Note: the PDK is modified. The flow below ran on IHP SG13G2 with a modified .lib file, in which the cells' delays, pin capacitances and power were randomly rescaled. The results are therefore not those of the original IHP SG13G2. The other PDK files (.lef, .gds, wire RC) are unchanged.

**src/rtl/alu_operand_stage.sv**
```systemverilog
// alu_operand_stage
//   Selects ALU operand A and operand B from the datapath sources and holds
//   each selected pair in a 2-entry skid buffer. The buffer talks to the ALU
//   over a valid/ready handshake, so a stalled ALU never loses a pair.
//
// Ports
//   clk, rst_n          rising-edge clock, async active-low reset
//   flush               synchronous discard of every buffered entry
//   in_valid/in_ready   upstream handshake (in_ready is a flop output)
//   alu_src_a [1:0]     00 PC, 01 rdata1, 10 zero-ext shamt, 11 zero
//   alu_src_b [2:0]     000 rdata2, 001 INC_CONST, 010 ext_out,
//                       011 ext_out<<2, 100 zero-ext imm16, 101 zero,
//                       11x illegal (B=0, sel_err=1)
//   pc_addr, rdata1, rdata2, ext_out, imm16, shamt   operand sources
//   a, b, sel_err       output entry (main register)
//   out_valid/out_ready downstream handshake
module alu_operand_stage #(
    parameter int WIDTH     = 32,
    parameter int INC_CONST = 4,
    parameter int SHAMT_W   = 5
) (
    input  logic               clk,
    input  logic               rst_n,
    input  logic               flush,
    input  logic               in_valid,
    output logic               in_ready,
    input  logic [1:0]         alu_src_a,
    input  logic [2:0]         alu_src_b,
    input  logic [WIDTH-1:0]   pc_addr,
    input  logic [WIDTH-1:0]   rdata1,
    input  logic [WIDTH-1:0]   rdata2,
    input  logic [WIDTH-1:0]   ext_out,
    input  logic [15:0]        imm16,
    input  logic [SHAMT_W-1:0] shamt,
    output logic [WIDTH-1:0]   a,
    output logic [WIDTH-1:0]   b,
    output logic               sel_err,
    output logic               out_valid,
    input  logic               out_ready
);

    typedef struct packed {
        logic [WIDTH-1:0] a;
        logic [WIDTH-1:0] b;
        logic             err;
    } entry_t;

    // INC_CONST is truncated to the datapath width.
    localparam logic [WIDTH-1:0] INC_W = WIDTH'(INC_CONST);

    // ------------------------------------------------------------------
    // Operand selection (combinational on the inputs)
    // ------------------------------------------------------------------
    logic [WIDTH-1:0] w_shamt_ext;
    logic [WIDTH-1:0] w_imm_ext;
    logic [WIDTH-1:0] w_ext_sl2;
    entry_t           w_sel;

    // Unsigned size casts zero-extend (or truncate if WIDTH < 16).
    assign w_shamt_ext = WIDTH'(shamt);
    assign w_imm_ext   = WIDTH'(imm16);
    // Top two bits of ext_out fall off the end.
    assign w_ext_sl2   = {ext_out[WIDTH-3:0], 2'b00};

    always_comb begin
        w_sel = '0;
        case (alu_src_a)
            2'b00:   w_sel.a = pc_addr;
            2'b01:   w_sel.a = rdata1;
            2'b10:   w_sel.a = w_shamt_ext;
            default: w_sel.a = '0;
        endcase
        case (alu_src_b)
            3'b000:  w_sel.b = rdata2;
            3'b001:  w_sel.b = INC_W;
            3'b010:  w_sel.b = ext_out;
            3'b011:  w_sel.b = w_ext_sl2;
            3'b100:  w_sel.b = w_imm_ext;
            3'b101:  w_sel.b = '0;
            default: begin
                // Illegal B select: still honour A, flag the entry.
                w_sel.b   = '0;
                w_sel.err = 1'b1;
            end
        endcase
    end

    // ------------------------------------------------------------------
    // Skid buffer: main register drives the outputs, skid catches the
    // pair that arrives while the ALU is stalled.
    // ------------------------------------------------------------------
    entry_t r_main;
    entry_t r_skid;
    logic   r_main_vld;
    logic   r_skid_vld;
    logic   r_in_ready;

    logic   w_accept;
    logic   w_pop;
    logic   w_load_main;
    logic   w_shift;
    logic   w_load_skid;
    logic   w_main_vld_nxt;
    logic   w_skid_vld_nxt;

    assign w_accept = in_valid & r_in_ready;
    assign w_pop    = r_main_vld & out_ready;

    always_comb begin
        w_main_vld_nxt = r_main_vld;
        w_skid_vld_nxt = r_skid_vld;
        w_load_main    = 1'b0;
        w_shift        = 1'b0;
        w_load_skid    = 1'b0;
        if (flush) begin
            // Drop everything, including a concurrent accept; data holds.
            w_main_vld_nxt = 1'b0;
            w_skid_vld_nxt = 1'b0;
        end else if ((!r_main_vld || w_pop) && !r_skid_vld) begin
            w_load_main    = w_accept;
            w_main_vld_nxt = w_accept;
        end else if (w_pop && r_skid_vld) begin
            w_shift        = 1'b1;
            w_main_vld_nxt = 1'b1;
            w_load_skid    = w_accept;
            w_skid_vld_nxt = w_accept;
        end else if (r_main_vld && !out_ready && !r_skid_vld) begin
            w_load_skid    = w_accept;
            w_skid_vld_nxt = w_accept;
        end
    end

    always_ff @(posedge clk or negedge rst_n) begin
        if (!rst_n) begin
            r_main     <= '0;
            r_skid     <= '0;
            r_main_vld <= 1'b0;
            r_skid_vld <= 1'b0;
            r_in_ready <= 1'b1;
        end else begin
            r_main_vld <= w_main_vld_nxt;
            r_skid_vld <= w_skid_vld_nxt;
            // Registered ready: a free skid slot guarantees room for one
            // more pair whatever out_ready does next cycle.
            r_in_ready <= ~w_skid_vld_nxt;
            if (w_load_main) begin
                r_main <= w_sel;
            end else if (w_shift) begin
                r_main <= r_skid;
            end
            if (w_load_skid) begin
                r_skid <= w_sel;
            end
        end
    end

    assign a         = r_main.a;
    assign b         = r_main.b;
    assign sel_err   = r_main.err;
    assign out_valid = r_main_vld;
    assign in_ready  = r_in_ready;

endmodule
```
**config.mk**
```make
export PLATFORM = ihp-sg13g2
export DESIGN_NAME = alu_operand_stage
export DESIGN_NICKNAME = d
export VERILOG_FILES = /design/src/rtl/alu_operand_stage.sv
export SDC_FILE = /design/constraint.sdc
export NUM_CORES = 1
export LEC_CHECK = 0
export BUFFER_PORTS_ARGS = -buffer_cell sg13g2_buf_1
export CAP_MARGIN = 20
export CORE_UTILIZATION = 53
export CTS_CLUSTER_DIAMETER = 50
export DETAILED_ROUTE_END_ITERATION = 10
export LIB_FILES = /design/modified/sg13g2_stdcell_typ_1p20V_25C.lib
export PLACE_DENSITY = 0.82
export SLEW_MARGIN = 15
export SYNTH_ARGS = -nofsm -noshare
export SYNTH_HDL_FRONTEND = slang
export SYNTH_SLANG_ARGS = --single-unit
```
**constraint.sdc**
```tcl
create_clock -name clk -period 2.35 [get_ports clk]
set_input_delay 0.705 -clock clk [delete_from_list [all_inputs] [get_ports clk]]
set_output_delay 0.705 -clock clk [all_outputs]
set_load 0.02 [all_outputs]
```
**ihp-sg13g2_excerpts/config.mk**
```make
# Some lines of ihp-sg13g2/config.mk
# The design's config.mk overrides what is set with ?=.
export DONT_USE_CELLS += \
sg13g2_lgcp_1 \
sg13g2_sighold \
sg13g2_slgcp_1 \
sg13g2_dfrbp_2
export MIN_ROUTING_LAYER    ?= Metal2
export MAX_ROUTING_LAYER    ?= Metal5
```
**ihp-sg13g2_excerpts/tech.lef**
```lef
# Some lines of ihp-sg13g2/lef/sg13g2_tech.lef
LAYER Metal2
  TYPE ROUTING ;
  DIRECTION VERTICAL ;
  PITCH 0.48 ;
  WIDTH 0.20 ;
END Metal2
LAYER Metal3
  TYPE ROUTING ;
  DIRECTION HORIZONTAL ;
  PITCH 0.42 ;
  WIDTH 0.20 ;
END Metal3
LAYER Metal4
  TYPE ROUTING ;
  DIRECTION VERTICAL ;
  PITCH 0.48 ;
  WIDTH 0.20 ;
END Metal4
LAYER Metal5
  TYPE ROUTING ;
  DIRECTION HORIZONTAL ;
  PITCH 0.42 ;
  WIDTH 0.20 ;
END Metal5
# Some lines of ihp-sg13g2/lef/sg13g2_stdcell.lef
SITE CoreSite
  CLASS CORE ;
  SIZE 0.48 BY 3.78 ;
END CoreSite
```
**ihp-sg13g2_excerpts/setRC.tcl**
```tcl
# Some lines of ihp-sg13g2/setRC.tcl
# Resistance in kohm and capacitance in pF, per um of wire. Final timing uses extracted values instead.
set_layer_rc -layer Metal2 -resistance 2.53519E-03 -capacitance 1.69121E-04
set_layer_rc -layer Metal3 -resistance 1.54329E-03 -capacitance 1.82832E-04
set_layer_rc -layer Metal4 -resistance 6.31424E-04 -capacitance 1.66454E-04
set_layer_rc -layer Metal5 -resistance 6.84051E-04 -capacitance 8.57431E-05
set_wire_rc -signal -resistance 2.07259E-03 -capacitance 1.73072E-04
set_wire_rc -clock -resistance 2.48603E-03 -capacitance 1.44812E-04
```
**ihp-sg13g2_excerpts/modified/cells.lib**
```liberty
/* modified .lib (not the original values) */
/* An excerpt, not the whole library; the values are the modified ones that the flow read. Cells:
   for some kinds of gate, the type with the most instances after synthesis (run 1). Some cells of
   the worst setup path after synthesis (run 1) are included. Delay tables are given for some arcs
   of that path, cut to the rows and columns near its slews and loads. Of an arc's conditions, only
   those that set its delay on the path are kept. The other tables are samples, cut to their first
   index points. Other cells, attributes and tables are omitted. */
/* /design/modified/sg13g2_stdcell_typ_1p20V_25C.lib (modified) */
library (sg13g2_stdcell_typ_1p20V_25C) {
  delay_model : table_lookup;
  capacitive_load_unit (1,pf);
  leakage_power_unit : "1pW";
  time_unit : "1ns";
  voltage_unit : "1V";
  nom_voltage : 1.2;
  power_lut_template (POWER_7x7ds1) {
    variable_1 : input_transition_time;
    variable_2 : total_output_net_capacitance;
  }
  lu_table_template (TIMING_DELAY_7x7ds1) {
    variable_1 : input_net_transition;
    variable_2 : total_output_net_capacitance;
  }
  power_lut_template (passive_POWER_7x1ds1) {
    variable_1 : input_transition_time;
  }
  cell (sg13g2_a22oi_1) {
    area : 10.8486;
    cell_leakage_power : 88.8736;
    pin (Y) {
      direction : "output";
      function : "!((A1*A2)+(B1*B2))";
      max_capacitance : 0.3;
      timing () {
        related_pin : "A1";
        timing_sense : negative_unate;
        timing_type : combinational;
        cell_rise (TIMING_DELAY_7x7ds1) {
          index_1 ("0.0186, 0.0966, 0.174");
          index_2 ("0.001, 0.0234");
          values ( \
            "0.0519123, 0.178128", \
            "0.0787469, 0.210102", \
            "0.0947045, 0.236716" \
          );
        }
      }
    }
    pin (A1) {
      direction : "input";
      capacitance : 0.00313465;
    }
    pin (A2) {
      direction : "input";
      capacitance : 0.00312665;
    }
    pin (B1) {
      direction : "input";
      capacitance : 0.00306825;
    }
    pin (B2) {
      direction : "input";
      capacitance : 0.00304554;
    }
  }
  cell (sg13g2_and2_1) {
    area : 9.072;
    cell_leakage_power : 88.0704;
    pin (X) {
      direction : "output";
      function : "(A*B)";
      max_capacitance : 0.3;
    }
    pin (A) {
      direction : "input";
      capacitance : 0.00333075;
    }
    pin (B) {
      direction : "input";
      capacitance : 0.00332232;
    }
  }
  cell (sg13g2_and2_2) {
    area : 10.8864;
    pin (X) {
      direction : "output";
      function : "(A*B)";
      max_capacitance : 0.6;
      timing () {
        related_pin : "B";
        timing_sense : positive_unate;
        timing_type : combinational;
        cell_rise (TIMING_DELAY_7x7ds1) {
          index_1 ("0.0186, 0.0966");
          index_2 ("0.001, 0.0468");
          values ( \
            "0.129573, 0.246327", \
            "0.179979, 0.297792" \
          );
        }
      }
    }
    pin (A) {
      direction : "input";
      capacitance : 0.00332562;
    }
    pin (B) {
      direction : "input";
      capacitance : 0.00334472;
    }
  }
  cell (sg13g2_buf_16) {
    area : 45.36;
    pin (X) {
      direction : "output";
      function : "A";
      max_capacitance : 4.8;
      timing () {
        related_pin : "A";
        timing_sense : positive_unate;
        timing_type : combinational;
        cell_fall (TIMING_DELAY_7x7ds1) {
          index_1 ("0.0186, 0.0966");
          index_2 ("0.001, 0.3744, 0.624");
          values ( \
            "0.0700664, 0.143812, 0.183496", \
            "0.111174, 0.186356, 0.225943" \
          );
        }
      }
    }
    pin (A) {
      direction : "input";
      capacitance : 0.0192664;
    }
  }
  cell (sg13g2_buf_2) {
    area : 9.072;
    cell_leakage_power : 76.2489;
    pin (X) {
      direction : "output";
      function : "A";
      max_capacitance : 0.6;
    }
    pin (A) {
      direction : "input";
      capacitance : 0.00295976;
    }
  }
  cell (sg13g2_buf_8) {
    area : 23.5872;
    pin (X) {
      direction : "output";
      function : "A";
      max_capacitance : 2.4;
      timing () {
        related_pin : "A";
        timing_sense : positive_unate;
        timing_type : combinational;
        cell_rise (TIMING_DELAY_7x7ds1) {
          index_1 ("0.0186, 0.0966");
          index_2 ("0.001, 0.1872");
          values ( \
            "0.0620161, 0.142869", \
            "0.103983, 0.186141" \
          );
        }
      }
    }
    pin (A) {
      direction : "input";
      capacitance : 0.00967933;
    }
  }
  cell (sg13g2_dfrbpq_1) {
    area : 48.9888;
    cell_leakage_power : 290.994;
    pin (Q) {
      direction : "output";
      function : "IQ";
      max_capacitance : 0.3;
      timing () {
        related_pin : "CLK";
        timing_sense : non_unate;
        timing_type : rising_edge;
        cell_rise (TIMING_DELAY_7x7ds1) {
          index_1 ("0.0186, 0.0966");
          index_2 ("0.001, 0.0234, 0.039");
          values ( \
            "0.140681, 0.1994, 0.238385", \
            "0.174495, 0.233732, 0.272821" \
          );
        }
      }
    }
    pin (CLK) {
      direction : "input";
      capacitance : 0.00276968;
      internal_power () {
        rise_power (passive_POWER_7x1ds1) {
          index_1 ("0.0186, 0.0966");
          values ( \
            "0.00806416, 0.00778216" \
          );
        }
      }
    }
    pin (D) {
      direction : "input";
      capacitance : 0.00141962;
    }
    pin (RESET_B) {
      direction : "input";
      capacitance : 0.00508666;
    }
    ff (IQ,IQN) {
      clear : "RESET_B'";
      clocked_on : "CLK";
      next_state : "D";
    }
  }
  cell (sg13g2_inv_1) {
    area : 5.4432;
    cell_leakage_power : 29.6115;
    pin (Y) {
      direction : "output";
      function : "!(A)";
      max_capacitance : 0.3;
      timing () {
        related_pin : "A";
        timing_sense : negative_unate;
        timing_type : combinational;
        cell_rise (TIMING_DELAY_7x7ds1) {
          index_1 ("0.0186, 0.0966");
          index_2 ("0.001, 0.0234");
          values ( \
            "0.0351656, 0.145174", \
            "0.0681151, 0.217818" \
          );
        }
      }
    }
    pin (A) {
      direction : "input";
      capacitance : 0.00355564;
    }
  }
  cell (sg13g2_mux2_1) {
    area : 18.144;
    cell_leakage_power : 115.779;
    pin (X) {
      direction : "output";
      function : "(!S*A0)+(S*A1)";
      max_capacitance : 0.3;
      timing () {
        related_pin : "S";
        timing_sense : positive_unate;
        timing_type : combinational;
        when : "(!A0 * A1)";
        cell_fall (TIMING_DELAY_7x7ds1) {
          index_1 ("0.0186, 0.0966, 0.174");
          index_2 ("0.001, 0.0234");
          values ( \
            "0.129877, 0.208924", \
            "0.166464, 0.245784", \
            "0.192826, 0.27376" \
          );
        }
      }
      internal_power () {
        related_pin : "S";
        rise_power (POWER_7x7ds1) {
          index_1 ("0.0186, 0.0966, 0.174");
          index_2 ("0.001, 0.0234, 0.039");
          values ( \
            "0.00880447, 0.00917365, 0.00920032", \
            "0.00871587, 0.00906633, 0.00912298", \
            "0.0086856, 0.00896739, 0.00902714" \
          );
        }
      }
    }
    pin (A0) {
      direction : "input";
      capacitance : 0.00261372;
    }
    pin (A1) {
      direction : "input";
      capacitance : 0.00271153;
    }
    pin (S) {
      direction : "input";
      capacitance : 0.00474729;
    }
  }
  cell (sg13g2_nand2_1) {
    area : 7.2576;
    cell_leakage_power : 34.1232;
    pin (Y) {
      direction : "output";
      function : "!(A*B)";
      max_capacitance : 0.3;
    }
    pin (A) {
      direction : "input";
      capacitance : 0.00256848;
    }
    pin (B) {
      direction : "input";
      capacitance : 0.00265053;
    }
  }
  cell (sg13g2_nand2_2) {
    area : 10.8864;
    pin (Y) {
      direction : "output";
      function : "!(A*B)";
      max_capacitance : 0.6;
      timing () {
        related_pin : "B";
        timing_sense : negative_unate;
        timing_type : combinational;
        cell_fall (TIMING_DELAY_7x7ds1) {
          index_1 ("0.0186, 0.0966");
          index_2 ("0.001, 0.0468");
          values ( \
            "0.0536637, 0.213096", \
            "0.0917688, 0.272245" \
          );
        }
      }
    }
    pin (A) {
      direction : "input";
      capacitance : 0.00497654;
    }
    pin (B) {
      direction : "input";
      capacitance : 0.00508469;
    }
  }
  cell (sg13g2_nor2_1) {
    area : 7.2576;
    cell_leakage_power : 33.1694;
    pin (Y) {
      direction : "output";
      function : "!(A+B)";
      max_capacitance : 0.3;
      timing () {
        related_pin : "A";
        timing_sense : negative_unate;
        timing_type : combinational;
        cell_rise (TIMING_DELAY_7x7ds1) {
          index_1 ("0.0186, 0.0966, 0.174");
          index_2 ("0.001, 0.0234, 0.039");
          values ( \
            "0.0486596, 0.200584, 0.304727", \
            "0.0761083, 0.236686, 0.34118", \
            "0.0910229, 0.268187, 0.374014" \
          );
        }
      }
    }
    pin (A) {
      direction : "input";
      capacitance : 0.00316231;
    }
    pin (B) {
      direction : "input";
      capacitance : 0.00303582;
    }
  }
  cell (sg13g2_o21ai_1) {
    area : 9.072;
    cell_leakage_power : 92.4472;
    pin (Y) {
      direction : "output";
      function : "!((A1+A2)*B1)";
      max_capacitance : 0.3;
      timing () {
        related_pin : "A1";
        timing_sense : negative_unate;
        timing_type : combinational;
        cell_rise (TIMING_DELAY_7x7ds1) {
          index_1 ("0.0186, 0.0966, 0.174");
          index_2 ("0.001, 0.0234, 0.039");
          values ( \
            "0.103604, 0.346622, 0.513025", \
            "0.14779, 0.39685, 0.563692", \
            "0.17652, 0.439836, 0.607288" \
          );
        }
      }
      internal_power () {
        related_pin : "B1";
        rise_power (POWER_7x7ds1) {
          index_1 ("0.0186, 0.0966, 0.174");
          index_2 ("0.001, 0.0234");
          values ( \
            "0.00158805, 0.00206962", \
            "0.00144423, 0.0018483", \
            "0.00158327, 0.00171265" \
          );
        }
      }
    }
    pin (A1) {
      direction : "input";
      capacitance : 0.0032704;
    }
    pin (A2) {
      direction : "input";
      capacitance : 0.00324038;
    }
    pin (B1) {
      direction : "input";
      capacitance : 0.00311334;
    }
  }
  cell (sg13g2_or4_1) {
    area : 14.5152;
    cell_leakage_power : 67.0189;
    pin (X) {
      direction : "output";
      function : "(A+B+C+D)";
      max_capacitance : 0.3;
      timing () {
        related_pin : "A";
        timing_sense : positive_unate;
        timing_type : combinational;
        cell_rise (TIMING_DELAY_7x7ds1) {
          index_1 ("0.0186, 0.0966, 0.174");
          index_2 ("0.001, 0.0234");
          values ( \
            "0.0871395, 0.176976", \
            "0.142713, 0.232352", \
            "0.181115, 0.272347" \
          );
        }
      }
    }
    pin (A) {
      direction : "input";
      capacitance : 0.00235494;
    }
    pin (B) {
      direction : "input";
      capacitance : 0.00227241;
    }
    pin (C) {
      direction : "input";
      capacitance : 0.00224259;
    }
    pin (D) {
      direction : "input";
      capacitance : 0.00216788;
    }
  }
  cell (sg13g2_xnor2_1) {
    area : 14.5152;
    cell_leakage_power : 132.442;
    pin (Y) {
      direction : "output";
      function : "!(A^B)";
      max_capacitance : 0.3;
      timing () {
        related_pin : "A";
        timing_sense : non_unate;
        timing_type : combinational;
        cell_rise (TIMING_DELAY_7x7ds1) {
          index_1 ("0.0186, 0.0966, 0.174");
          index_2 ("0.001, 0.0234");
          values ( \
            "0.0609236, 0.208785", \
            "0.0917703, 0.244813", \
            "0.110933, 0.275931" \
          );
        }
      }
    }
    pin (A) {
      direction : "input";
      capacitance : 0.00556557;
    }
    pin (B) {
      direction : "input";
      capacitance : 0.00503743;
    }
  }
}
```
(results with the modified .lib)
Cells and area after synthesis (run 1), for the excerpt's cell types
{"cell": "dfrbpq_1", "count": 133, "total_area_um2": 6515.5}
{"cell": "mux2_1", "count": 129, "total_area_um2": 2340.6}
{"cell": "o21ai_1", "count": 67, "total_area_um2": 607.8}
{"cell": "nand2_1", "count": 61, "total_area_um2": 442.7}
{"cell": "a22oi_1", "count": 44, "total_area_um2": 477.3}
{"cell": "inv_1", "count": 39, "total_area_um2": 212.3}
{"cell": "nor2_1", "count": 30, "total_area_um2": 217.7}
{"cell": "buf_2", "count": 26, "total_area_um2": 235.9}
{"cell": "buf_8", "count": 12, "total_area_um2": 283.0}
{"cell": "and2_1", "count": 4, "total_area_um2": 36.3}
{"cell": "buf_16", "count": 3, "total_area_um2": 136.1}
{"cell": "nand2_2", "count": 2, "total_area_um2": 21.8}
{"cell": "or4_1", "count": 1, "total_area_um2": 14.5}
{"cell": "xnor2_1", "count": 1, "total_area_um2": 14.5}
{"cell": "and2_2", "count": 1, "total_area_um2": 10.9}
{"cell": "types not in the excerpt (14)", "count": 160, "total_area_um2": 1671.1}
{"cell": "all cells", "count": 713, "total_area_um2": 13238.0}

Worst setup path after synthesis (run 1), arc by arc
Ideal clock, no wire load.
{"block": "synth_launch", "kind": "in2reg", "port_arrival_ns": 0.7050}
{"cell": "and2_2", "arc": "B to X", "edge_in_out": "rise to rise", "input_transition_ns": 0.0000, "load_cap_pF": 0.0098, "cell_delay_ns": 0.1400}
{"cell": "buf_8", "arc": "A to X", "edge_in_out": "rise to rise", "input_transition_ns": 0.0587, "load_cap_pF": 0.0274, "cell_delay_ns": 0.0952}
{"cell": "nand2_2", "arc": "B to Y", "edge_in_out": "rise to fall", "input_transition_ns": 0.0321, "load_cap_pF": 0.0095, "cell_delay_ns": 0.0906}
{"cell": "buf_8", "arc": "A to X", "edge_in_out": "fall to fall", "input_transition_ns": 0.0693, "load_cap_pF": 0.0618, "cell_delay_ns": 0.1208}
{"cell": "buf_16", "arc": "A to X", "edge_in_out": "fall to fall", "input_transition_ns": 0.0442, "load_cap_pF": 0.0470, "cell_delay_ns": 0.0927}
{"cell": "mux2_1", "arc": "S to X", "edge_in_out": "fall to fall", "input_transition_ns": 0.0284, "load_cap_pF": 0.0027, "cell_delay_ns": 0.1404}
{"cell": "mux2_1", "arc": "A1 to X", "edge_in_out": "fall to fall", "input_transition_ns": 0.0425, "load_cap_pF": 0.0014, "cell_delay_ns": 0.1298}
{"block": "synth_path_end", "arrival_ns": 1.5144, "required_time_ns": 2.2373, "setup_slack_ns": 0.7229}

(results with the modified .lib)
==> impl.org, run 1 <==
** Worst setup path
- Among cell families on the critical path, the largest total delay comes from simple AND/OR/NAND/NOR gates.
- Of all nets on the critical path, the largest fanout is 8.
- For the worst setup path, the data arrival time is 2.04 ns.
- The startpoint identified for the worst register-to-register timing path is out_valid$_DFFE_PN0P_.
- Setup slack on the worst reg-to-reg path comes out at 0.74 ns.
- Delay of the slowest critical-path stage :: 0.28 ns
- CP required :: 2.66 ns
- Walking the worst path, the cells encountered are buf_1 -> nor2b_2 -> buf_1 -> nand2_2 -> nand2_2 -> buf_1 -> o21ai_1.
- Buffers and inverters on the worst path :: 3
- The worst setup path is captured at a register.
- Cells on worst reg2reg path :: 6
- Reg-to-reg critical path endpoint :: a[25]$_DFFE_PN0P_
- The worst setup path is of the in -> reg kind.
- Startpoint class of the critical path :: primary input
- Cell at the slowest stage of the critical path :: sg13g2_nand2_2
- Most common cell type on the critical path :: sg13g2_buf_1

** Outcome
- Result of the run :: complete, but fails checks
- The checks that failed: max-fanout violations.

** GRT
- Wire length of the first global-routing pass :: 44,480 µm
- The via count of the first global-routing pass came to 6,689.
- Global routing consumed, on the Metal2 layer, 23.78% of the routing resources.
- Initial antenna violation count :: 0
- Largest net degree at the start of global routing :: 17
- Metal3 layer usage reported by global route :: 17.58%
- Metal2 is the most crowded layer.
- Combined global-route utilization of all metal layers :: 10.25%
- The total overflow left after global routing is 0.
- Global routing consumed, on the Metal4 layer, 0.2278% of the routing resources.

** Floorplanning
- Die Footprint :: 0.03727 mm²
- In this run the standard cell core region covers 0.02440 mm².
- Initial standard-cell utilization of the core :: 54.26%
- Tap insertion was completed with 0 tapcells.
- The floorplan step set the die height to 193.1 µm.
- Row generation in the floorplan step produced 41 rows.
- I/O pin count :: 226
- Die outline width :: 193.1 µm

** Timing
- Max Freq :: 577.2 MHz
- On the final layout, the worst clock skew is 0.01036 ns.
- The worst path in the final design needs a cycle of 1.732 ns, including I/O delays and setup.
- For the pin with the worst max-slew slack, the measured transition is 0.3885 ns.
- The number of slew-limit violations in the final report was 0.
- Period utilization :: 73.72%
- The worst pin sits at a relative slew slack of 84.51%.
- Final setup violation count :: 0
- Number of endpoints with negative hold slack in the final report :: 0
- Sum of negative setup slack :: 0 ns
- The number of max-fanout violations in the final report was 1.
- RSZ-0062 raised after global routing :: false

** Route
- Number of routed nets with antenna violations :: 0
- Number of vias after detailed routing :: 6,156
- DRC Markers :: 0
- Average wire per standard cell :: 27.98 µm
- Wire length on Metal2 :: 14,300 µm
- In the routed layout, each cell is associated on average with a via count of 5.936.
- Routed Wire Length :: 29,010 µm
- Number of search-and-repair iterations in the first detailed-routing pass :: 4
- Sum of Metal3 wire segment lengths after detailed routing :: 14,200 µm
- DR iter-0 viols :: 301
- The routed design uses 519 µm of Metal4 wire.

** Synth
- Warnings from Yosys :: 1
- After synthesis, flip-flops and latches occupy 49.22% of the total area.
- Post-synthesis cell type count :: 29
- After synthesis, the cell types taking the most area are sg13g2_dfrbpq_1, sg13g2_mux2_1, sg13g2_o21ai_1.
- The number of nets handed over by synthesis was 872.
- After synthesis, the largest area contributor takes up 49.22% of total cell area.
- Post-Syn Area per Cell :: 18.57 µm²
- sg13g2_dfrbpq_1 takes more of the synthesized area than any other cell.
- Counting every instance in the synthesized netlist gives 713.
- Number of storage elements in the synthesis netlist :: 133
- Post-Syn Area :: 0.01324 mm²

** Hold path
- In this run the most critical hold path is launched from r_skid[57]$_DFFE_PN0P_.
- The tightest min-delay check is of the reg -> reg type.
- Hold depth :: 1
- Hold EP :: r_skid[57]$_DFFE_PN0P_

** Clock network
- In this run the clock root is driven by a sg13g2_buf_8.
- Number of CTS-inserted buffers :: 49
- TritonCTS built the clock tree.
- After clock tree synthesis, the setup repair step added 0 buffers.
- After clock tree synthesis, the clock-pin slew on the worst setup and hold paths is 0.03 ns.
- The clock tree synthesis step divided the H-tree into 5 levels.
- Number of buffers on the longest clock path :: 3
- The tree built by TritonCTS fans out to 133 sinks.
- For the worst-skew pair, the clock arrives at the later sink with an insertion delay of 0.43 ns.
- Number of gates resized after CTS :: 0
- The number of hold buffers added after CTS was 0.

** Cells and area
- Antenna Cells :: 0
- Final Instance Count excl. Fillers :: 1,037
- In the layout the commonest cells are sg13g2_buf_1, sg13g2_dfrbpq_1, sg13g2_mux2_1, sg13g2_o21ai_1, sg13g2_nand2_1.
- Fillers :: 1,139
- Signed area change from the synthesized netlist to the final layout :: 23.41%
- Fraction of final layout cells sized beyond drive strength 1 :: 6.750%
- The library cell used most frequently in the layout, excluding fill and tap cells, is sg13g2_buf_1.
- At the end of the flow the core is filled with cells to 66.96%.
- After the last flow step, the layout net total stands at 1,193.

** Power and ir drop
- For this design the static power due to leakage is 328.6 nW.
- Power density over the cells :: 403.1 mW/mm²
- After layout, the design draws a total of 6.587 mW.
- The worst-case IR drop observed on VDD is 6.699 mV.

** Place
- HPWL after detailed placement :: 22,840 µm
- Gpl congestion :: 0.5936
- In this run the tool buffered the top-level ports with 225 buffer cells.
- The number of placed instances, taps included, is 983.

** Job
- The tool flagged a number of max-cap violations equal to 0.
power breakdown:
group / total, mW / internal (mW) / switching (mW)
Clock: 2.69 / 1.79 / 0.899
Sequential: 2.92 / 2.75 / 0.171
Combinational: 0.974 / 0.427 / 0.547
Total: 6.59 / 4.97 / 1.62
through the flow:
stage	cell area [µm²]	hold slack, ns	worst slack (ns)
global route	16340	0.2929	0.4891
CTS	16340	0.2849	0.6141
detailed placement	14790	0.2784	0.1840
finish	16340	0.2820	0.6176
global placement	14790	0.2784	0.2631
floorplan	13240	0.2660	0.7229
cells by family after synthesis:
kind of cell	share of synthesized area [%]
muxes	17.68
buffers and inverters	8.415
DFF	49.22
and+or+nand+nor	10.10
AOI/OAI and AO/OA	14.47
xor gates and xnor gates	0.1096
worst max-delay path by stage:
stage | slack [ns] | from | cells after the start | to
after floorplan | 0.72 | out_ready | 7 | b[2]$_DFFE_PN0P_
after global placement | 0.26 | flush | 7 | a[19]$_DFFE_PN0P_
after detailed placement | 0.18 | flush | 7 | a[22]$_DFFE_PN0P_
after CTS | 0.61 | flush | 7 | a[25]$_DFFE_PN0P_
after global routing | 0.49 | flush | 7 | a[25]$_DFFE_PN0P_
final | 0.62 | flush | 7 | a[25]$_DFFE_PN0P_
synth_stat cells:
cell type,number
sg13g2_buf_2,26
sg13g2_buf_16,3
sg13g2_buf_4,14
sg13g2_a21o_1,26
sg13g2_nor2_1,30
sg13g2_nand2b_1,33
sg13g2_a221oi_1,7
sg13g2_nand2_2,2
sg13g2_nor4_1,1
sg13g2_nor2b_2,2
sg13g2_nand2b_2,1
sg13g2_dfrbpq_1,133
sg13g2_nand3_1,11
sg13g2_and2_1,4
sg13g2_buf_8,12
sg13g2_o21ai_1,67
sg13g2_nor2b_1,8
sg13g2_buf_1,6
sg13g2_or4_1,1
sg13g2_nand3b_1,1
sg13g2_and2_2,1
sg13g2_nor2_2,2
sg13g2_mux2_1,129
sg13g2_nor3_1,4
sg13g2_a22oi_1,44
sg13g2_nand2_1,61
sg13g2_xnor2_1,1
sg13g2_a21oi_1,44
sg13g2_inv_1,39
final cells by class:
cell class                 instances  area (µm²)  share of cell area (%)
timing repair buffer             331        2451                   15.00
clock buffer                      54        1550                   9.484
multi-input combinational        480        5610                   34.34
inverter                          39       212.3                   1.299
sequential                       133        6516                   39.88
sequential cells by signal (all words and copies together), names as in the netlist:
register	flops
sel_err	1
in_ready	1
r_skid	65
b	32
out_valid	1
a	32
r_skid_vld	1
routing by layer:
layer | part of all wire, % | up-vias
Metal5 | 0 | -
Metal3 | 49 | 82
Metal2 | 49 | 2836
Metal4 | 1.8 | 0
Metal1 | - | 3238
No activity file was read; power rests on OpenSTA's default activity.
==> run 2, diff against run 1 <==
ABC_AREA = 1   (was unset)
clock period = 1.69 ns   (was 2.35 ns; I/O delays follow)
(results with the modified .lib)
==> run 2 against run 1 <==
  * The flow still finishes with violations (max-fanout violations)
  * Setup slack got worse by 0.33 ns
  * Die area is 4.9% lower
  * Clock skew down 0.0036 ns
  * Hold slack better by 0.0073 ns
  * Final cell count rose by 16%
  * Register-to-register slack got worse by 0.44 ns
  * Routed wire length is 6.3% higher
==> impl.org, run 2 <==
** Worst setup path
- In this design, the critical path's most frequently occurring cell is sg13g2_inv_1.
- Cell at the slowest stage of the critical path :: sg13g2_nand2_1
- The critical path in this run is classified as in -> reg.
- In this run the worst setup path begins at alu_src_b[2].
- Critical Path Fanout Max :: 8 (unchanged)
- The worst setup path is captured at a register.
- CP required :: 2.01 ns (-0.65 ns)
- The minimum setup slack among reg-to-reg paths is 0.30 ns (-0.44 ns).
- The worst setup path is launched from a primary input.
- The data arrival time of the critical path came to 1.72 ns (-0.32 ns).
- The length in cells of the worst reg-to-reg path came to 10 (+4).
- The startpoint identified for the worst register-to-register timing path is in_ready$_DFF_PN1_.
- Delay of the slowest critical-path stage :: 0.21 ns (-0.07 ns)
- Reg-to-reg critical path endpoint :: b[1]$_DFFE_PN0P_
- Traced cell by cell, the critical path runs through buf_1 -> inv_1 -> nand2_1 -> buf_8 -> nor2b_1 -> nor2_1 -> nand3_1 -> a21oi_1 -> inv_1.

** Timing
- The number of slew-limit violations in the final report is 0 (unchanged).
- For the finished layout, the period the worst path requires is 1.399 ns.
- Max Freq :: 714.9 MHz
- Max_slew headroom :: 88.46% (+3.9 points)
- Number of endpoints with negative hold slack in the final report :: 0 (unchanged)
- Crit path setup slack, layout :: 0.2913 ns (-0.3263 ns)
- The slew at the pin with the worst max-slew slack was 0.2895 ns (-0.09901 ns).
- Worst hold-check slack :: 0.2893 ns (+0.007277 ns)
- Final setup violation count :: 0 (unchanged)
- Setup repair after global routing left no endpoint under its margin.
- Period utilization :: 82.77%
- The number of max-fanout violations in the final report was 1 (unchanged).
- Clock Skew :: 0.006795 ns (-0.003561 ns)

** GRT
- Number of global-route vias before repair :: 7,337 (+9.7%)
- The largest net degree at the start of global routing is 17 (unchanged).
- Wire length of the first global-routing pass :: 48,660 µm (+9.4%)
- The initial antenna violation count is 0 (unchanged).
- The aggregate global routing overflow was 0 (unchanged).
- The total track usage is 11.68% (+1.4 points).

** Route
- The per-cell routed wire length came to 25.71 µm (-8.1%).
- DRC Markers :: 0 (unchanged)
- The first-iteration detailed-routing DRC count is 356 (+18%).
- The total iterations of the first detailed-routing run came to 4 (unchanged).
- The vias after detailed routing came to 6,906 (+12%).
- The overall routed net length was 30,850 µm (+6.3%).
- The residual antenna-violating net count after detailed routing was 0 (unchanged).
- The average vias per placed instance came to 5.755 (-3.1%).

** Synth
- Synthesized Nets :: 966 (+11%)
- The area share of and/or/nand/nor cells after synthesis is 19.71% (+9.6 points).
- Number of storage elements in the synthesis netlist :: 133 (unchanged)
- Yosys attributes the largest share of cell area to sg13g2_dfrbpq_1, sg13g2_a21oi_1, sg13g2_nor2_1.
- The number of distinct library cell variants in the gate-level netlist after synthesis is 26 (-10%).
- The post-synthesis cell count is 807 (+13%).
- The mean cell area of the mapped netlist was 15.42 µm² (-17%).
- Post-Syn Area :: 0.01244 mm² (-6.0%)
- Cell type with the largest total area after synthesis :: sg13g2_dfrbpq_1
- Main synth FF type :: sg13g2_dfrbpq_1
- Count leader, synth :: sg13g2_dfrbpq_1
- The compound-gate portion of the synthesized area was 19.69% (+5.2 points).
- Sorting the synthesized cells by how often they occur yields sg13g2_dfrbpq_1, sg13g2_a21oi_1, sg13g2_nor2_1.
- Warnings from Yosys :: 1 (unchanged)
- The area share of the largest cell type after synthesis is 52.38% (+3.2 points).
- Sequential fraction of the synthesis area :: 52.38% (+3.2 points)
- Area share of xor/xnor cells in the synthesized design :: 0% (-0.11 points)
- The mux contribution to synthesized area is 0% (-18 points).
- Dominant combinational cell family by area after synthesis :: simple AND/OR/NAND/NOR gates

** Floorplanning
- Vert. Die Dim :: 188.2 µm (-2.5%)
- The die boundary width is 188.2 µm (-2.5%).
- Die Footprint :: 0.03542 mm² (-4.9%)
- The starting utilization of the core area is 53.91% (-0.35 points).
- The core area was 0.02308 mm² (-5.4%).
- The tap cell count was 0 (unchanged).
- Number of rows created at floorplan :: 40 (-2.4%)
- The I/O pin count came to 226 (unchanged).

** Clock network
- Deepest level of the CTS H-tree :: 5 (unchanged)
- Clock latency on the worst-skew pair :: 0.43 ns (about the same)
- Hold buffer count at CTS :: 0 (unchanged)
- The total of cells resized after clock tree synthesis was 0 (unchanged).
- The clock buffer count from CTS came to 49 (unchanged).
- Root Buffer :: sg13g2_buf_8
- The buffer count from post-CTS setup fixing was 0 (unchanged).
- The count of clock tree sinks was 133 (unchanged).
- TritonCTS built the clock tree.
- The clock slew seen by the registers of the worst setup and hold paths was 0.03 ns (about the same).
- Number of buffers on the longest clock path :: 3 (unchanged)

** Hold path
- The worst hold path begins at r_skid[53]$_DFFE_PN0P_.
- The worst hold path terminates at r_skid[53]$_DFFE_PN0P_.
- Type of the most critical hold path :: reg -> reg
- The hold path depth is 2 (+1).

** Cells and area
- Counting flops per register, the top entry is r_skid.
- Antenna Cells :: 0 (unchanged)
- Signed area change from the synthesized netlist to the final layout :: 36.23%
- The net count of the finished layout came to 1,356 (+14%).
- Fillers :: 1,026 (-9.9%)
- The number of flip-flops under the largest register name was 65 (unchanged).
- The final design instance area without fill was 0.01695 mm² (+3.7%).
- Final Instance Count excl. Fillers :: 1,200 (+16%)
- Most frequent cells in the layout :: sg13g2_buf_1, sg13g2_dfrbpq_1, sg13g2_a21oi_1, sg13g2_nor2_1, sg13g2_inv_1
- Most common cell after layout, fill and taps aside :: sg13g2_buf_1
- The share of final-layout standard cells stronger than drive strength 1 is 12.83% (+6.1 points).
- The fraction of the core area covered by cells at the end of the flow came to 73.44% (+6.5 points).

** Place
- The cell area after placement came to 0.01540 mm² (+4.1%).
- Gpl congestion :: 0.6013 (+1.3%)
- The pre-CTS worst setup slack came to -0.1382 ns (-0.3222 ns).
- Placed insts :: 1,146 (+17%)
- HPWL after detailed placement :: 24,260 µm (+6.2%)
- IO Port Bufs :: 225 (unchanged)

** Outcome
- Result of the run :: complete, but fails checks
- The final reports fail on max-fanout violations.

** Job
- Number of violations of the max-capacitance limit :: 0 (unchanged)

** Power and ir drop
- Power density over the cells :: 597.0 mW/mm² (+48%)
- The leakage power figure is 271.4 nW (-17%).
- The maximum vdd ir drop was 18.89 mV (+180%).
## run 2: cell count changes after synthesis, moves of 36 or more
cell | previous run | this run
sg13g2_inv_1 | 39 | 75
sg13g2_mux2_1 | 129 | 0
sg13g2_o21ai_1 | 67 | 24
sg13g2_nor2b_1 | 8 | 50
sg13g2_nor2_1 | 30 | 115
sg13g2_a21oi_1 | 44 | 129
## run 2: worst max-delay path by stage
stage	end	slack (ns)	cells past startpoint
floorplan	a[28]$_DFFE_PN0P_	0.19	9
global placement	b[4]$_DFFE_PN0P_	-0.08	9
detailed placement	b[1]$_DFFE_PN0P_	-0.14	12
CTS	b[1]$_DFFE_PN0P_	0.28	10
global route	b[4]$_DFFE_PN0P_	0.13	9
finish	b[4]$_DFFE_PN0P_	0.29	9
## run 2: cells by family (layout without fill, tap and decap cells)
kind of cell,Yosys count,after routing
DFF,133,133
AOI/OAI and AO/OA,241,241
and+or+nand+nor,297,297
buffers and inverters,136,529
## run 2: cell type report
type,count,area [µm²],share of cell area [%]
Timing Repair Buffer,395,3522,20.78
Sequential cell,133,6516,38.44
Inverter,80,459.0,2.708
Multi-Input combinational cell,538,4903,28.93
Clock buffer,54,1550,9.143
## run 2: report_power, final
group          switching [mW]  internal [mW]  total (mW)
Clock                    1.23           2.49        3.73
Combinational            1.01          0.769        1.78
Sequential              0.389           4.22        4.61
## run 2: per-stage QoR
step / setup TNS (ns) / total power [mW]
final: 0 / 10.12
after floorplan: 0 / 5.620
after CTS: 0 / 10.14
after global placement: -4.869 / 6.300
after detailed placement: -5.078 / 6.387
after global routing: 0 / 10.57
## run 2: layer usage
layer	wire length [µm]	track usage [%]
Metal4	918	0.5530
Metal2	15640	28.01
Metal5	0	0
Metal3	14290	19.18
## run 2: worst max-delay path, delay by kind of cell
| kind | cells | cell delay (ns) |
|---|---|---|
| AND/OR/NAND/NOR | 4 | 0.58 |
| buffers and inverters | 4 | 0.53 |
| AO/OA/AOI/OAI | 1 | 0.10 |
==> run 3, diff against run 2 <==
ABC_AREA = 0   (was 1)
CORE_UTILIZATION = 48   (was 53)
PLACE_DENSITY = 0.78   (was 0.82)
clock period = 1.2 ns   (was 1.69 ns; I/O delays follow)
(results with the modified .lib)
==> run 3 against run 2 <==
  * Cell area rose by 9.2%
  * Final cell count decreased by 7.8%
  * Critical path type is now reg -> reg
  * Routed wire length up 1.7%
  * Critical path depth is 2 lower
  * Total power is 30% higher
  * The run ends with max-fanout violations, negative setup slack unresolved
  * Critical endpoint is now a[10]$_DFFE_PN0P_
==> impl.org, run 3 (same netlist as run 1, synthesis figures left out) <==
** Outcome
- Result of the run :: complete, but fails checks
- Failing checks :: max-fanout violations, negative setup slack

** Hold path
- Type of the most critical hold path :: in -> async

** Route
- Number of search-and-repair iterations in the first detailed-routing pass :: 4 (unchanged)
- The residual antenna-violating net count after detailed routing was 0 (unchanged).
- The post-detailed-route DRC marker count is 0 (unchanged).
- The first-iteration detailed-routing DRC count came to 246 (-31%).
- The vias after detailed routing was 6,447 (-6.6%).
- The overall routed net length came to 31,360 µm (+1.7%).
- The average vias per placed instance was 5.824 (+1.2%).
- The per-cell routed wire length came to 28.33 µm (+10%).

** Cells and area
- Most common cell after layout, fill and taps aside :: sg13g2_buf_1
- The number of diodes was 0 (unchanged).
- Compared with the post-synthesis result, the final layout area differs by 39.81%.
- The number of flip-flops under the largest register name is 65 (unchanged).
- In the layout the commonest cells are sg13g2_buf_1, sg13g2_dfrbpq_1, sg13g2_mux2_1, sg13g2_buf_8, sg13g2_o21ai_1.
- Post-layout net count :: 1,263 (-6.9%)
- r_skid holds more flip-flops than any other register.
- The final-layout fill cell count is 1,152 (+12%).
- Fraction of final layout cells sized beyond drive strength 1 :: 19.51% (+6.7 points)
- Final Instance Count excl. Fillers :: 1,107 (-7.8%)

** Floorplanning
- The full die area is 0.04043 mm² (+14%).
- The die boundary width is 201.1 µm (+6.8%).
- The core area came to 0.02692 mm² (+17%).
- Number of rows created at floorplan :: 43 (+7.5%)
- Vert. Die Dim :: 201.1 µm (+6.8%)
- I/O pin count :: 226 (unchanged)
- Number of tapcells :: 0 (unchanged)
- Initial standard-cell utilization of the core :: 49.19% (-4.7 points)

** Timing
- Dividing the final minimum period by the clock period gives 110.5%.
- The number of hold violations in the final report was 0 (unchanged).
- The final-report setup violation count was 84 (+84).
- Transition time at the pin with the least slew margin :: 0.3639 ns (+0.07447 ns)
- The clock skew is 0.006461 ns (-0.0003332 ns).
- The worst path in the final design needs a cycle of 1.326 ns, including I/O delays and setup.
- The hold slack was 0.2438 ns (-0.04553 ns).
- The relative slew slack is 85.49% (-3.0 points).
- The number of max-fanout violations in the final report was 1 (unchanged).
- Total count of max-transition violations in the final report :: 0 (unchanged)
- Max Freq :: 754.2 MHz
- Crit path setup slack, layout :: -0.1260 ns (-0.4172 ns)
- RSZ-0062 raised after global routing :: true

** Clock network
- The clock latency on the worst-skew pair is 0.43 ns (about the same).
- Number of buffers on the longest clock path :: 3 (unchanged)
- The hold buffer count at cts was 0 (unchanged).
- Root Buffer :: sg13g2_buf_8
- Number of CTS-inserted buffers :: 49 (unchanged)
- TritonCTS built the clock tree.
- Deepest level of the CTS H-tree :: 5 (unchanged)
- Clock Sink Count :: 133 (unchanged)
- Clock transition time at the flip-flop clock pins of the worst setup and hold paths :: 0.03 ns (about the same)

** GRT
- The first-pass GRT wire length is 45,240 µm (-7.0%).
- Total congestion overflow :: 0 (unchanged)
- The initial antenna violation count is 0 (unchanged).
- The via count of the first global-routing pass came to 6,915 (-5.8%).
- The total track usage was 9.679% (-2.0 points).
- Largest net degree at the start of global routing :: 17 (unchanged)

** Place
- Gpl congestion :: 0.5886 (-2.1%)
- The number of port buffers was 225 (unchanged).
- The half-perimeter wire length after detailed placement is 23,540 µm (-3.0%).
- The total instance count after detailed placement came to 1,030 (-10%).

** Worst setup path
- The setup path with the least slack is of type reg -> reg.
- On the critical path the largest part of the delay comes from simple AND/OR/NAND/NOR gates.
- STA classifies the critical path startpoint as a register.
- The critical path buffer and inverter count is 3 (-1).
- Critical Path Fanout Max :: 5 (-3)
- The maximum single-stage delay on the critical path was 0.30 ns (+0.09 ns).
- CP required :: 1.50 ns (-0.51 ns)
- Most common cell type on the critical path :: sg13g2_buf_8
- Among all stages on the critical path, the largest delay is contributed by sg13g2_or4_1.
- The data arrival time of the critical path came to 1.62 ns (-0.10 ns).
- The worst setup path is captured at a register.
- Traced cell by cell, the critical path runs through nand2b_2 -> or4_1 -> buf_2 -> nand2_2 -> buf_8 -> buf_8 -> o21ai_1.

** Power and ir drop
- The post-route total power is 13.19 mW (+30%).
- The areal power density over the cells was 712.7 mW/mm² (+19%).
- The leakage power figure came to 368.3 nW (+36%).
- Worst VDD drop :: 7.431 mV (-61%)

** Job
- The reported max-cap violation count was 0 (unchanged).
run 3: changes by cell type in the layout (fill, tap and decap cells not counted), sizes merged, moves of 16 or more:
cell    change
nand2b     +34
o21ai      +43
nand3      -16
nor2       -87
inv        -41
a21oi      -86
mux2      +129
nor2b      -51
run 3: layer usage:
| layer | part of all wire (%) | wire, µm | track usage (%) |
|---|---|---|---|
| Metal3 | 46 | 14580 | 16.49 |
| Metal2 | 51 | 15950 | 22.81 |
| Metal4 | 2.6 | 826 | 0 |
| Metal5 | 0 | 0 | 0 |
run 3: what timing repair did:
item / 4_1_cts / 5_1_grt
resized for setup: 35 / 96
setup endpoints to repair: 108 / 121
endpoints found under the hold margin: 0 / 0
pin swaps: 3 / 16
setup buffers: 11 / 16
run 3: worst paths after layout:
| kind | startpoint | to | slack [ns] | cells after the start |
|---|---|---|---|---|
| setup / recovery | in_ready$_DFF_PN1_ | a[10]$_DFFE_PN0P_ | -0.13 | 7 |
| hold / removal | rst_n | r_skid[40]$_DFFE_PN0P_ | 0.24 | 2 |
| setup reg to reg | in_ready$_DFF_PN1_ | a[10]$_DFFE_PN0P_ | -0.13 | 7 |
| hold reg to reg | r_skid[41]$_DFFE_PN0P_ | a[8]$_DFFE_PN0P_ | 0.29 | 2 |
| max in group asynchronous | rst_n | r_skid[61]$_DFFE_PN0P_ | 0.58 | 4 |
| min in group clk | flush | in_ready$_DFF_PN1_ | 0.24 | 3 |
run 3: report_power, final:
part | internal (mW) | total, mW | switching [mW]
combinational | 1.06 | 2.22 | 1.15
clock | 3.51 | 5.23 | 1.71
sequential | 5.38 | 5.75 | 0.365
total | 9.96 | 13.2 | 3.23
run 3: per-stage QoR:
step | cell area [µm²] | util [%] | worst slack (ns) | setup TNS [ns]
6_report | 18510 | 68.77 | -0.1260 | -4.049
5_1_grt | 18510 | 68.77 | -0.2013 | -13.39
4_1_cts | 17510 | 65.07 | -0.03035 | -0.3994
3_5_place_dp | 15730 | 58.42 | -0.3986 | -33.24
3_3_place_gp | 15720 | 58.40 | -0.3042 | -29.46
2_1_floorplan | 13440 | - | -0.07202 | -2.671
run 3: worst register-to-register path, delay by kind of cell (launching register included):
kind            cells  stage delay [ns]
buf+inv             3             0.35
flops               1             0.17
compound gates      1             0.12
simple gates        3             0.55
run 3: area by class of cell:
type                       instances  area (µm²)  area share, %
clock buffer                      54        1550          8.371
inverter                          39       225.0          1.215
timing repair buffer             401        4454          24.06
sequential                       133        6521          35.23
multi-input combinational        480        5761          31.12
